[src/rtl/misr_pkg.sv]
// Shared types and the signature update function for the MISR capture block.
package misr_pkg;

  typedef enum logic [1:0] {IDLE, CAPTURE, DONE} misr_state_e;

  localparam int unsigned MISR_MAX_W = 64;
  localparam logic [7:0] MISR_POLY_DEF = 8'h1D;
  localparam logic [7:0] MISR_SEED_DEF = 8'h00;

  // One Galois step on a zero-extended signature of the given width.
  function automatic logic [MISR_MAX_W-1:0] misr_next(
    input logic [MISR_MAX_W-1:0] sig,
    input logic [MISR_MAX_W-1:0] data,
    input logic [MISR_MAX_W-1:0] poly,
    input int unsigned width
  );
    logic [MISR_MAX_W-1:0] mask;
    logic [MISR_MAX_W-1:0] shifted;
    logic msb;
    mask = (width >= MISR_MAX_W) ? {MISR_MAX_W{1'b1}}
                                 : ((MISR_MAX_W'(1) << width) - MISR_MAX_W'(1));
    msb = |(sig & (MISR_MAX_W'(1) << (width - 1)));
    shifted = (sig << 1) & mask;
    return shifted ^ (msb ? poly : {MISR_MAX_W{1'b0}}) ^ data;
  endfunction

endpackage

[src/rtl/misr_reg.sv]
// Width-bit signature register: seed load, compression and (MISR_SCAN_EN) serial shift.
module misr_reg
  import misr_pkg::*;
#(
  parameter int unsigned      Width = 8,
  parameter logic [Width-1:0] Poly  = MISR_POLY_DEF,
  parameter logic [Width-1:0] Seed  = MISR_SEED_DEF
) (
  input  logic             clk_i,
  input  logic             rst_ni,
  input  logic             load_i,
  input  logic             comp_i,
  input  logic [Width-1:0] data_i,
`ifdef MISR_SCAN_EN
  input  logic             shift_i,
  input  logic             scan_i,
`endif
  output logic [Width-1:0] sig_o
);

  logic [Width-1:0]      sig_q, sig_d;
  logic [MISR_MAX_W-1:0] sig_ext, data_ext, poly_ext, next_ext;
  logic                  unused_next_hi;

  always_comb begin
    sig_ext  = '0;
    data_ext = '0;
    poly_ext = '0;
    sig_ext[Width-1:0]  = sig_q;
    data_ext[Width-1:0] = data_i;
    poly_ext[Width-1:0] = Poly;
    next_ext = misr_next(sig_ext, data_ext, poly_ext, Width);
  end

  // Upper bits are always zero; folded here only so they count as consumed.
  assign unused_next_hi = ^next_ext;

  always_comb begin
    sig_d = sig_q;
`ifdef MISR_SCAN_EN
    if (shift_i) begin
      sig_d = {sig_q[Width-2:0], scan_i};
    end else
`endif
    if (load_i) begin
      sig_d = Seed;
    end else if (comp_i) begin
      sig_d = next_ext[Width-1:0];
    end
  end

  always_ff @(posedge clk_i or negedge rst_ni) begin
    if (!rst_ni) begin
      sig_q <= Seed;
    end else begin
      sig_q <= sig_d;
    end
  end

  assign sig_o = sig_q;

endmodule

[src/rtl/misr_capture.sv]
// MISR capture window: IDLE/CAPTURE/DONE control and sample counter around misr_reg.
// Optional serial scan access to the signature is enabled by defining MISR_SCAN_EN.
module misr_capture
  import misr_pkg::*;
#(
  parameter int unsigned      Width      = 8,
  parameter logic [Width-1:0] Poly       = MISR_POLY_DEF,
  parameter logic [Width-1:0] Seed       = MISR_SEED_DEF,
  parameter int unsigned      CaptureLen = 16,
  localparam int unsigned     CntW       = $clog2(CaptureLen + 1)
) (
  input  logic             clk_i,
  input  logic             rst_ni,
  input  logic             start_i,
  input  logic             valid_i,
  input  logic [Width-1:0] data_i,
  input  logic             ack_i,
`ifdef MISR_SCAN_EN
  input  logic             scan_en_i,
  input  logic             scan_i,
  output logic             scan_o,
`endif
  output logic             busy_o,
  output logic             done_o,
  output logic [Width-1:0] sig_o,
  output logic [CntW-1:0]  cnt_o
);

  localparam logic [CntW-1:0] CapLen = CntW'(CaptureLen);

  misr_state_e     state_q, state_d;
  logic [CntW-1:0] cnt_q, cnt_d, cnt_inc;
  logic            busy_q, busy_d;
  logic            done_q, done_d;
  logic            load, comp, freeze;

`ifdef MISR_SCAN_EN
  assign freeze = scan_en_i;
`else
  assign freeze = 1'b0;
`endif

  assign cnt_inc = cnt_q + CntW'(1);

  always_comb begin
    state_d = state_q;
    cnt_d   = cnt_q;
    busy_d  = busy_q;
    done_d  = done_q;
    load    = 1'b0;
    comp    = 1'b0;
    if (!freeze) begin
      unique case (state_q)
        IDLE: begin
          if (start_i) begin
            state_d = CAPTURE;
            cnt_d   = '0;
            load    = 1'b1;
            busy_d  = 1'b1;
            done_d  = 1'b0;
          end
        end
        CAPTURE: begin
          if (valid_i) begin
            comp  = 1'b1;
            cnt_d = cnt_inc;
            // Leave on the edge that takes the last sample so DONE sees the final signature.
            if (cnt_inc == CapLen) begin
              state_d = DONE;
              busy_d  = 1'b0;
              done_d  = 1'b1;
            end
          end
        end
        DONE: begin
          if (ack_i) begin
            state_d = IDLE;
            done_d  = 1'b0;
          end
        end
        default: begin
          state_d = IDLE;
          busy_d  = 1'b0;
          done_d  = 1'b0;
        end
      endcase
    end
  end

  always_ff @(posedge clk_i or negedge rst_ni) begin
    if (!rst_ni) begin
      state_q <= IDLE;
      cnt_q   <= '0;
      busy_q  <= 1'b0;
      done_q  <= 1'b0;
    end else begin
      state_q <= state_d;
      cnt_q   <= cnt_d;
      busy_q  <= busy_d;
      done_q  <= done_d;
    end
  end

  misr_reg #(
    .Width (Width),
    .Poly  (Poly),
    .Seed  (Seed)
  ) u_misr_reg (
    .clk_i   (clk_i),
    .rst_ni  (rst_ni),
    .load_i  (load),
    .comp_i  (comp),
    .data_i  (data_i),
`ifdef MISR_SCAN_EN
    .shift_i (scan_en_i),
    .scan_i  (scan_i),
`endif
    .sig_o   (sig_o)
  );

`ifdef MISR_SCAN_EN
  assign scan_o = sig_o[Width-1];
`endif

  assign busy_o = busy_q;
  assign done_o = done_q;
  assign cnt_o  = cnt_q;

endmodule

[config.mk]
export PLATFORM = ihp-sg13g2
export DESIGN_NAME = misr_capture
export DESIGN_NICKNAME = d
export VERILOG_FILES = /design/src/rtl/misr_pkg.sv /design/src/rtl/misr_reg.sv /design/src/rtl/misr_capture.sv
export SDC_FILE = /design/constraint.sdc
export NUM_CORES = 1
export LEC_CHECK = 0
export BUFFER_PORTS_ARGS = -buffer_cell sg13g2_buf_4
export CORE_UTILIZATION = 39
export DETAILED_ROUTE_END_ITERATION = 10
export GPL_TIMING_DRIVEN = 0
export MAX_ROUTING_LAYER = Metal4
export PLACE_DENSITY = 0.66
export SYNTH_ARGS = -nofsm -noshare
export SYNTH_HDL_FRONTEND = slang
export SYNTH_SLANG_ARGS = --single-unit
[constraint.sdc]
create_clock -name clk_i -period 0.8 [get_ports clk_i]
set_input_delay 0.12 -clock clk_i [delete_from_list [all_inputs] [get_ports clk_i]]
set_output_delay 0.12 -clock clk_i [all_outputs]
set_load 0.05 [all_outputs]
==> After elaboration in Yosys (flattened, before gate mapping) <==
Index checks and enable logic that the tools add are counted.
{ "word_totals": {"ff_bits": 17, "latchBits": 0, "mem_bits_ro": 0, "n_memories": 0, "mem_bits_rw": 0, "word_cells": 46, "output_inout_bits": 15} }
{ "classes": {"add_sub_neg": 1, "bitwise": 3, "div": 0, "n_reduce_logical": 6, "eq_ne": 7, "n_mul": 0, "shift": 0, "order_cmp": 0, "muxes": 24} }
{ "ops": {"columns": ["cell", "count"], "rows": [
  ["two-way mux 8 bit", 2],
  ["bitwise XOR 8 bit", 2],
  ["two-way mux 5 bit", 3],
  ["two-way mux 1 bit", 11],
  ["one-hot mux 5 bit (2 select lines)", 1],
  ["two-way mux 2 bit", 4],
  ["!= test 2 bit, second input constant", 4],
  ["AND reduction 4 bit", 2],
  ["one-hot mux 1 bit (3 select lines)", 2],
  ["one-hot mux 2 bit (3 select lines)", 1],
  ["adder 5 x 1 -> 5 bit, second input constant", 1],
  ["== test 5 bit, second input constant", 1],
  ["nonzero test 2 bit", 2],
  ["AND reduction 3 bit", 1],
  ["== test 2 x 1 -> 1 bit, second input constant", 1],
  ["== test 2 bit, second input constant", 1],
  ["logical NOT 2 bit", 1],
  ["inverter 1 bit", 1]
]} }

==> Longest topological paths before layout <==
Gate-level depths: netlist (run 1).
{ "logic_depth": {"word_depth": 5, "ltp_mapped": 5, "mapped_depth_nobuf": 3} }

==> By module <==
A second synthesis (run 1) with hierarchy kept.
{ "unflattened": {"hier_cells": 98, "hier_area_um2": 1594.9} }
{ "by_module_without_submodules": {"columns": ["module", "cells_per_inst", "area_each_um2", "seq_area_each_um2", "n_inst"], "rows": [
  ["misr_reg", 47, 811.0, 391.9, 1],
  ["misr_capture", 51, 783.8, 391.9, 1]
]} }

==> Worst setup path after synthesis (run 1) <==
Ideal clock, no wire load.
{ "synth_path": {"path_type": "register to register", "startpoint": "register cnt_q[1] (netlist: cnt_o[1])", "endpoint": "register cnt_q[3] (netlist: cnt_o[3])", "setup_slack_ns": -0.142, "arrival_ns": 0.813, "stages_incl_launch_ff": 4, "required_time_ns": 0.671, "n_path_buf": 0, "setup_time_ns": 0.129, "cell_sequence": "dfrbpq_1 nand3_1 or3_2 o21ai_1"} }
{ "synth_via": {"elab_chain_len": 3} }
{ "synth_rtl": {"columns": ["item", "line_no", "text"], "rows": [
  ["from (decl)", "misr_capture.sv:32", "logic [CntW-1:0] cnt_q, cnt_d, cnt_inc;"],
  ["from (signal assigned)", "misr_capture.sv:98", "cnt_q <= cnt_d;"],
  ["adder 5 x 1 -> 5 bit", "misr_capture.sv:43", "assign cnt_inc = cnt_q + CntW'(1);"],
  ["two-way mux 5 bit", "misr_capture.sv:64", "if (valid_i) begin"],
  ["one-hot mux 5 bit (2 select lines)", "misr_capture.sv:53", "unique case (state_q)"]
]} }
Every way passes these cells. The select of a mux whose other input is x is not followed.
A chain may end at the register's enable or synchronous reset.

==> Final worst setup path (run 1) <==
{ "layout_path": {"startpoint": "register state_q[0]", "endpoint": "register cnt_q[2] (netlist: cnt_o[2])"} }
{ "layout_via": {"elab_chain_len": 3, "elab_cells_between_ends": 7, "classes_between": "3 x eq/ne; 1 x mux; 3 x reduce/logical"} }
{ "layout_rtl": {"columns": ["item", "line_no", "text"], "rows": [
  ["from (decl)", "misr_capture.sv:31", "misr_state_e state_q, state_d;"],
  ["from (signal assigned)", "misr_capture.sv:97", "state_q <= state_d;"],
  ["== test 2 x 1 -> 1 bit or logical NOT 2 bit (tied branches)", "misr_capture.sv:53", null],
  ["!= test 2 bit (no line) or nonzero test 2 bit (tied branches)", null, null],
  ["AND reduction 3 bit (no line)", null, null]
]} }
Parallel ways exist; a longest one is shown, timed or not.

==> impl_metrics.py, run 1 <==
metrics = {
    "status": {
        "status": "complete, but fails checks",
        "violations": "negative setup slack",
    },
    "worst_setup_path": {
        "critPathLaunch": "state_q[0]$_DFFE_PN0P_",
        "cp_top_family": "simple AND/OR/NAND/NOR gates",
        "cpMaxStageDelayCell": "dfrbpq_2",
        "slowest_delay_ns": 0.22,
        "worst-path-max-fanout": 5,
        "worst-path-buf-inv": 1,
        "crit_path_end_kind": "flop",
        "path_class": "flop to flop",
        "arrival_ns": 0.90,
        "path_cells": "nand3b_1 -> buf_2 -> or3_2 -> a22oi_1",
        "start_kind": "flop",
        "required_ns": 0.86,
        "r2r_start": "state_q[0]$_DFFE_PN0P_",
    },
    "floorplanning": {
        "core_area_um2": 3770,
        "die_h_um": 98.1,
        "rows": 16,
        "tapCellCount": 0,
        "die_x_um": 98.1,
        "die-area_um2": 9620,
        "start_util_pct": 41.1,
        "io_pins": 28,
    },
    "synth": {
        "synth_area_um2": 1550,
        "synthesis.nets": 100,
        "avgSynthCellArea_um2": 17.8,
        "yosysTopAreaCell": "dfrbpq_1",
        "yosysMostFrequentCell": "dfrbpq_1",
        "synth_common_cells": "dfrbpq_1, inv_1, o21ai_1, xnor2_1, a21o_1",
        "synth.top_cell.area_share_pct": 50.5,
        "yosys_warnings": 1,
        "synth_seq_area_share_pct": 50.5,
        "ys_ff_latch": 16,
        "synth_ff_type": "dfrbpq_1",
        "syn_inst": 87,
        "synthTopCellsByArea": "dfrbpq_1, xnor2_1, a21o_1",
        "ys_types": 26,
    },
    "detailed_routing": {
        "drt_iter0_drc": 64,
        "first_pass_iters": 4,
        "via_count": 752,
        "drc": 0,
        "wirelength_mm": 3.20,
        "ant_nets": 0,
        "post_drt_wl_per_cell_um": 23.7,
        "vias_per_cell": 5.57,
    },
    "final_layout": {
        "num_antenna_cells": 0,
        "fin_area_um2": 2190,
        "drive_above_1_share_pct": 39.3,
        "area_growth_pct": 40.9,
        "finalNetCount": 147,
        "final_cells": 135,
    },
    "global_route": {
        "grt.total_usage_pct": 7.19,
        "grt_max_degree": 9,
        "grt_pass1_vias": 804,
        "grt_antenna_before_repair": 0,
        "gr-total-overflow": 0,
        "grt_pass1_wl_mm": 5.08,
    },
    "placed_design": {
        "placed_cells": 118,
        "hpwl_mm": 2.39,
        "dp_slack_ns": -0.422,
        "post_dp_cell_area_um2": 1980,
        "io_buffers": 27,
        "gp_congestion": 0.628,
    },
    "timing": {
        "setup_violations": 2,
        "whs_ns": 0.0996,
        "rsz0062_at_grt": "yes",
        "period_needed_ns": 0.835,
        "relSlewSlack_pct": 90.4,
        "tns_ns": -0.0351,
        "finalHoldViolCount": 0,
        "worst_pin_slew_ns": 0.240,
        "fmax_mhz": 1200,
        "final.setup.worst_slack_ns": -0.0350,
        "drv_slew": 0,
        "min_period_over_period_pct": 104,
        "drv_fanout": 0,
        "skew_ns": 0.00420,
    },
    "cts": {
        "cts_root_buffer": "buf_2",
        "clock_latency_ns": 0.19,
        "clk_path_buf_depth": 2,
        "cts.sinks": 16,
        "numCtsBuffers": 5,
        "cts-hold-fix-buffers": 0,
        "clkTransAtPathRegs_ns": 0.05,
        "h-tree-depth": 2,
        "cts_tree": "done",
    },
    "power": {
        "power_density_nw_per_um2": 1780,
        "ir_drop_mv": 15.8,
        "cellLeakagePower_nw": 115,
    },
    "min_path": {
        "hp-class": "input port to asynchronous set/reset pin",
    },
    "job": {
        "cap_viol_max_count": 0,
    },
}
final cells by class:
type                    instances  area, um2
clock buffers                   8       67.1
flip-flops and latches         16        795
multi-input cells              60        702
repair buffers                 41        559
fillers                       208       1590
plain buffers                   1       14.5
inverters                       9       49.0
repair_timing:
action | CTS | global route
setup buffers | 9 | 2
resized for setup | 17 | 1
endpoints found under the setup margin | 14 | 14
pin swaps | 5 | 11
registers in the layout, summed over array words and instances (netlist names):
| name | flops |
|---|---|
| cnt_o | 5 |
| state_q | 2 |
| busy_o | 1 |
| u_misr_reg.sig_o | 8 |
logic make-up after synthesis:
kind of cell / share of synthesized area [%]
buffers and inverters: 5.61
flip-flops: 50.5
AO/OA/AOI/OAI: 16.7
XOR/XNOR: 10.3
multiplexers: 2.46
AND/OR/NAND/NOR: 14.4
per-stage QoR:
step           power, W  util (%)
2_1_floorplan   0.00284         -
3_3_place_gp    0.00338      51.7
3_5_place_dp    0.00344      52.5
4_1_cts         0.00391      57.6
5_1_grt         0.00410      57.9
6_report        0.00389      57.9
routing by layer:
layer   vias to the layer above  wire [um]  GRT usage, %
Metal1                      406          -             -
Metal2                      338       1700          13.2
Metal5                        -          0             -
Metal3                        8       1470          8.05
Metal4                        0         37             0
layout by cell type, fill, tap and decap left out, drive strengths merged, types with 2 or more instances in the layout:
cell,n
nand3b,2
nor2b,2
inv,9
or3,2
mux2,2
a221oi,2
a21oi,4
xor2,2
xnor2,9
nor2,5
nand2,4
buf,50
o21ai,9
a21o,8
dfrbpq,16
path summary, 6_finish.rpt:
kind | cells past startpoint | to | slack, ns
worst max-delay path | 4 | cnt_o[2]$_DFFE_PN0P_ | -0.03
worst min-delay path | 1 | u_misr_reg.sig_o[2]$_DFFE_PN0P_ | 0.1
worst max register to register | 4 | cnt_o[2]$_DFFE_PN0P_ | -0.03
worst min register to register | 2 | cnt_o[0]$_DFFE_PN0P_ | 0.33
max in group asynchronous | 3 | busy_o$_DFFE_PN0P_ | 0.12
min in group clk_i | 3 | state_q[1]$_DFFE_PN0P_ | 0.15
report_power, final:
| group | internal [W] | switching, W |
|---|---|---|
| Sequential | 0.00156 | 0.000245 |
| Combinational | 0.000781 | 0.000942 |
| Clock | 0.000166 | 0.000195 |
| Total | 0.00251 | 0.00138 |
Power figures use the tool's default switching activity.
==> inputs of run 2 (changes only) <==
--- a/config.mk
+++ b/config.mk
@@ -5,12 +5,12 @@
 export SDC_FILE = /design/constraint.sdc
 export NUM_CORES = 1
 export LEC_CHECK = 0
+export ABC_CLOCK_PERIOD_IN_PS = 900
 export BUFFER_PORTS_ARGS = -buffer_cell sg13g2_buf_4
 export CORE_UTILIZATION = 39
 export DETAILED_ROUTE_END_ITERATION = 10
 export GPL_TIMING_DRIVEN = 0
 export MAX_ROUTING_LAYER = Metal4
-export PLACE_DENSITY = 0.66
 export SYNTH_ARGS = -nofsm -noshare
 export SYNTH_HDL_FRONTEND = slang
 export SYNTH_SLANG_ARGS = --single-unit
==> constraint.sdc (replaced) <==
create_clock -name clk_i -period 0.9 [get_ports clk_i]
set_input_delay 0.135 -clock clk_i [delete_from_list [all_inputs] [get_ports clk_i]]
set_output_delay 0.135 -clock clk_i [all_outputs]
set_load 0.05 [all_outputs]
==> impl_metrics.py, run 2 (same netlist as run 1, synthesis figures left out) <==
metrics = {
    "worst_setup_path": {
        "cpMaxStageDelayCell": "dfrbpq_2",
        "worst-path-max-fanout": 6,
        "r2r_cells": 5,
        "r2r_slack_ns": 0.03,
        "r2r_start": "state_q[0]$_DFFE_PN0P_",
        "arrival_ns": 0.93,
        "path_class": "flop to flop",
        "worst-path-buf-inv": 2,
        "crit_path_end_kind": "flop",
        "required_ns": 0.96,
        "rr_endpoint": "cnt_o[2]$_DFFE_PN0P_",
        "path_depth": 5,
        "path_cells": "buf_8 -> nand3b_1 -> buf_2 -> or3_2 -> a22oi_1",
        "slowest_delay_ns": 0.20,
        "start_kind": "flop",
        "cp_top_family": "simple AND/OR/NAND/NOR gates",
    },
    "power": {
        "p_switching_w": 0.00119,
        "p_int_w": 0.00220,
        "power_density_nw_per_um2": 1600,
        "power_frac_seq_pct": 47.1,
        "p_total_w": 0.00339,
        "swShare_pct": 35.2,
        "cellLeakagePower_nw": 117,
        "pwr-share-clk_pct": 9.2,
        "ir_drop_mv": 17.4,
        "combPwrFrac_pct": 43.7,
    },
    "floorplanning": {
        "io_pins": 28,
        "die_x_um": 98.1,
        "tapCellCount": 0,
        "rows": 16,
        "core_area_um2": 3770,
        "die_h_um": 98.1,
        "die-area_um2": 9620,
        "start_util_pct": 41.1,
    },
    "placed_design": {
        "io_buffers": 27,
        "dp_slack_ns": -0.344,
        "post_dp_cell_area_um2": 1980,
        "gp_congestion": 0.606,
        "hpwl_mm": 2.41,
    },
    "cts": {
        "h-tree-depth": 2,
        "clock_latency_ns": 0.19,
        "clkTransAtPathRegs_ns": 0.05,
        "numCtsBuffers": 5,
        "cts-hold-fix-buffers": 0,
        "cts_root_buffer": "buf_2",
        "cts_tree": "done",
        "clk_path_buf_depth": 2,
        "cts.sinks": 16,
    },
    "final_layout": {
        "final_common_cell": "buf_4",
        "final_cell_mix": "buf_4, dfrbpq_1",
        "finalNetCount": 143,
        "fin_area_um2": 2120,
        "largest_register_ffs": 8,
        "area_growth_pct": 36.8,
        "drive_above_1_share_pct": 36.6,
        "num_antenna_cells": 0,
    },
    "timing": {
        "period_needed_ns": 0.868,
        "worst_pin_slew_ns": 0.254,
        "fmax_mhz": 1150,
        "finalHoldViolCount": 0,
        "final.setup.worst_slack_ns": 0.0318,
        "drv_fanout": 0,
        "relSlewSlack_pct": 89.9,
        "setup_violations": 0,
        "tns_ns": 0,
        "rsz0062_at_grt": "yes",
        "min_period_over_period_pct": 96.5,
        "drv_slew": 0,
        "skew_ns": 0.00491,
    },
    "global_route": {
        "grt_antenna_before_repair": 0,
        "grt.total_usage_pct": 7.08,
        "gr-total-overflow": 0,
        "grt_pass1_vias": 778,
        "grt_max_degree": 9,
        "grt_pass1_wl_mm": 5.05,
    },
    "min_path": {
        "hp-class": "input port to asynchronous set/reset pin",
    },
    "job": {
        "cap_viol_max_count": 0,
    },
    "detailed_routing": {
        "drc": 0,
        "drt_iter0_drc": 18,
        "post_drt_wl_per_cell_um": 23.7,
        "vias_per_cell": 5.57,
        "first_pass_iters": 2,
        "ant_nets": 0,
        "via_count": 730,
        "wirelength_mm": 3.10,
    },
    "status": {
        "status": "finished, final reports clean",
    },
}
## run 2: changes by cell type in the layout (fill, tap and decap cells not counted), sizes merged
cell  previous run  this run
buf             50        46
## run 2: worst max-delay path by stage
stage                                 to  slack [ns]                    from
floorplan           cnt_o[2]$_DFFE_PN0P_        0.05  state_q[1]$_DFFE_PN0P_
global placement    cnt_o[2]$_DFFE_PN0P_        0.02  state_q[0]$_DFFE_PN0P_
detailed placement  cnt_o[2]$_DFFE_PN0P_       -0.34  state_q[0]$_DFFE_PN0P_
CTS                 cnt_o[2]$_DFFE_PN0P_        0.02  state_q[0]$_DFFE_PN0P_
global route        cnt_o[2]$_DFFE_PN0P_       -0.04  state_q[0]$_DFFE_PN0P_
finish              cnt_o[2]$_DFFE_PN0P_        0.03  state_q[0]$_DFFE_PN0P_
## run 2: routing by layer
layer | wire [um] | GRT usage [%] | share of wire, %
Metal2 | 1580 | 12.3 | 51
Metal3 | 1500 | 8.43 | 49
Metal4 | 12 | 0 | 0.39
Metal5 | 0 | - | 0
## run 2: area by class of cell
class / count / area [um2]
fillers: 215 / 1650
repair buffers: 37 / 506
flip-flops and latches: 16 / 793
clock buffers: 8 / 67.1
multi-input cells: 60 / 693
plain buffers: 1 / 14.5
inverters: 9 / 49.0
## run 2: metrics by stage
stage / util (%) / hold slack, ns / instances
after floorplan: - / 0.232 / 87
after global placement: 51.7 / 0.309 / 114
after detailed placement: 52.5 / 0.310 / 118
after CTS: 54.8 / 0.106 / 127
after global routing: 56.3 / 0.0841 / 131
final: 56.3 / 0.109 / 131
## run 2: power by group through the flow
| stage | sequential, W | clock [W] | combinational, W |
|---|---|---|---|
| 4_1_cts | 0.00160 | 0.000323 | 0.00145 |
| 6_report | 0.00160 | 0.000313 | 0.00148 |
| 3_3_place_gp | 0.00160 | 0 | 0.00141 |
| 3_5_place_dp | 0.00160 | 0 | 0.00144 |
| 5_1_grt | 0.00163 | 0.000354 | 0.00161 |
| 2_1_floorplan | 0.00201 | 0 | 0.000512 |
## run 2: repair_timing
item / 4_1_cts / 5_1_grt
gates resized for setup: 8 / 3
gates cloned: 0 / 0
setup endpoints to repair: 14 / 9
pin swaps: 2 / 8
setup buffers: 2 / 4
## run 2: worst register-to-register path, delay by kind of cell, from the launching register on
kind            cells  stage delay (ns)
compound gates      1             0.07
buf+inv             2             0.20
flops               1             0.20
simple gates        2             0.27
==> inputs of run 3 (changes only) <==
--- a/config.mk
+++ b/config.mk
@@ -7,8 +7,9 @@
 export LEC_CHECK = 0
 export ABC_CLOCK_PERIOD_IN_PS = 900
 export BUFFER_PORTS_ARGS = -buffer_cell sg13g2_buf_4
-export CORE_UTILIZATION = 39
+export CORE_AREA = 18 18 81 84
 export DETAILED_ROUTE_END_ITERATION = 10
+export DIE_AREA = 0 0 99 102
 export GPL_TIMING_DRIVEN = 0
 export MAX_ROUTING_LAYER = Metal4
 export SYNTH_ARGS = -nofsm -noshare
==> impl_metrics.py, run 3 (same netlist as run 1, synthesis figures left out) <==
metrics = {
    "worst_setup_path": {
        "cp_top_family": "simple AND/OR/NAND/NOR gates",
        "worst-path-buf-inv": 2,
        "path_class": "flop to flop",
        "crit_path_end_kind": "flop",
        "worst-path-max-fanout": 7,
        "arrival_ns": 0.95,
        "slowest_delay_ns": 0.20,
        "start_kind": "flop",
        "path_cells": "buf_8 -> nand3b_1 -> buf_2 -> or3_2 -> a22oi_1",
        "cpMaxStageDelayCell": "dfrbpq_2",
        "required_ns": 0.96,
    },
    "final_layout": {
        "largest_register_ffs": 8,
        "multiInputGateArea_um2": 709,
        "num_antenna_cells": 0,
        "regArea_um2": 793,
        "finalNetCount": 147,
        "nFillCells": 242,
        "final_common_cell": "buf_4",
        "drive_above_1_share_pct": 38.5,
        "final_cells": 135,
        "fin_util_pct": 54.7,
        "final_cell_mix": "buf_4, buf_1, dfrbpq_1",
        "area_growth_pct": 41.3,
    },
    "power": {
        "ir_drop_mv": 9.17,
        "cellLeakagePower_nw": 125,
        "p_total_w": 0.00348,
        "power_density_nw_per_um2": 1590,
    },
    "detailed_routing": {
        "wirelength_mm": 3.46,
        "ant_nets": 0,
        "first_pass_iters": 4,
        "vias_per_cell": 5.80,
        "drc": 0,
        "via_count": 783,
        "drt_iter0_drc": 62,
        "post_drt_wl_per_cell_um": 25.6,
    },
    "floorplanning": {
        "die_h_um": 102,
        "io_pins": 28,
        "tapCellCount": 0,
        "start_util_pct": 38.7,
        "die_x_um": 99,
        "die-area_um2": 10100,
        "rows": 17,
        "core_area_um2": 4010,
    },
    "cts": {
        "clk_path_buf_depth": 2,
        "cts_tree": "done",
        "clock_latency_ns": 0.19,
        "cts_root_buffer": "buf_2",
        "numCtsBuffers": 5,
        "h-tree-depth": 2,
        "clkTransAtPathRegs_ns": 0.05,
        "cts-hold-fix-buffers": 0,
        "cts.sinks": 16,
    },
    "placed_design": {
        "dp_slack_ns": -0.337,
        "placed_cells": 118,
        "gp_congestion": 0.636,
        "io_buffers": 27,
        "hpwl_mm": 2.54,
    },
    "timing": {
        "finalHoldViolCount": 0,
        "fmax_mhz": 1120,
        "skew_ns": 0.00572,
        "final.setup.worst_slack_ns": 0.00619,
        "min_period_over_period_pct": 99.3,
        "rsz0062_at_grt": "yes",
        "worst_pin_slew_ns": 0.251,
        "setup_violations": 0,
        "drv_fanout": 0,
        "period_needed_ns": 0.894,
        "whs_ns": 0.124,
        "drv_slew": 0,
        "relSlewSlack_pct": 90.0,
    },
    "status": {
        "status": "finished, final reports clean",
    },
    "global_route": {
        "grt_max_degree": 9,
        "grt_pass1_wl_mm": 5.31,
        "grt.total_usage_pct": 6.94,
        "gr-total-overflow": 0,
        "grt_antenna_before_repair": 0,
        "grt_pass1_vias": 808,
    },
    "job": {
        "cap_viol_max_count": 0,
    },
    "min_path": {
        "hp-class": "input port to asynchronous set/reset pin",
    },
}
==> run 3: cell types whose count changed in the layout (fill, tap and decap cells not counted) <==
| cell | before | now |
|---|---|---|
| nand2b_2 | 1 | 0 |
| buf_2 | 6 | 7 |
| buf_8 | 2 | 1 |
| nor4_1 | 1 | 0 |
| nor4_2 | 0 | 1 |
| nor2_2 | 1 | 4 |
| nand2b_1 | 0 | 1 |
| buf_16 | 0 | 1 |
| nor2_1 | 4 | 1 |
| buf_1 | 9 | 12 |
==> run 3: timing repair <==
action / CTS / global route
pin swaps: 3 / 8
setup endpoints to repair: 14 / 13
setup buffers: 2 / 8
gates resized for setup: 7 / 9
==> run 3: final timing paths <==
path | slack (ns) | to | start | depth (start not counted)
min in group clk_i | 0.17 | state_q[1]$_DFFE_PN0P_ | ack_i | 3
max in group asynchronous | 0.19 | cnt_o[3]$_DFFE_PN0P_ | rst_ni | 3
hold / removal | 0.12 | state_q[1]$_DFFE_PN0P_ | rst_ni | 1
setup / recovery | 0.006 | cnt_o[2]$_DFFE_PN0P_ | state_q[0]$_DFFE_PN0P_ | 5
hold reg to reg | 0.32 | state_q[0]$_DFFE_PN0P_ | state_q[1]$_DFFE_PN0P_ | 1
setup reg to reg | 0.006 | cnt_o[2]$_DFFE_PN0P_ | state_q[0]$_DFFE_PN0P_ | 5
==> run 3: per-layer routing <==
metal   global-route usage (%)  wire length, um  vias to the layer above
Metal3                    7.88             1530                       31
Metal4                       0              105                        0
Metal1                       -                -                      406
Metal5                       -                0                        -
Metal2                    12.7             1830                      346
==> run 3: layout make-up <==
cell class              count  area share [%]
flip-flops and latches     16            36.2
multi-input cells          60            32.4
clock buffers               8            3.06
inverters                   9            2.24
plain buffers               1           0.662
repair buffers             41            25.5
==> run 3: stage by stage <==
stage	instance area (um2)	TNS, ns
global route	2190	-0.165
floorplan	1560	0
detailed placement	1980	-3.06
global placement	1950	0
finish	2190	0
CTS	2060	0
==> run 3: report_power, final <==
part           internal [W]  switching [W]
clock              0.000147       0.000167
sequential          0.00138       0.000221
combinational      0.000700       0.000857
==> run 3: worst reg2reg max path: cells and delay by family (launching register included) <==
| kind | cells | stage delay [ns] |
|---|---|---|
| flops | 1 | 0.20 |
| compound gates | 1 | 0.07 |
| buf+inv | 2 | 0.21 |
| simple gates | 2 | 0.28 |
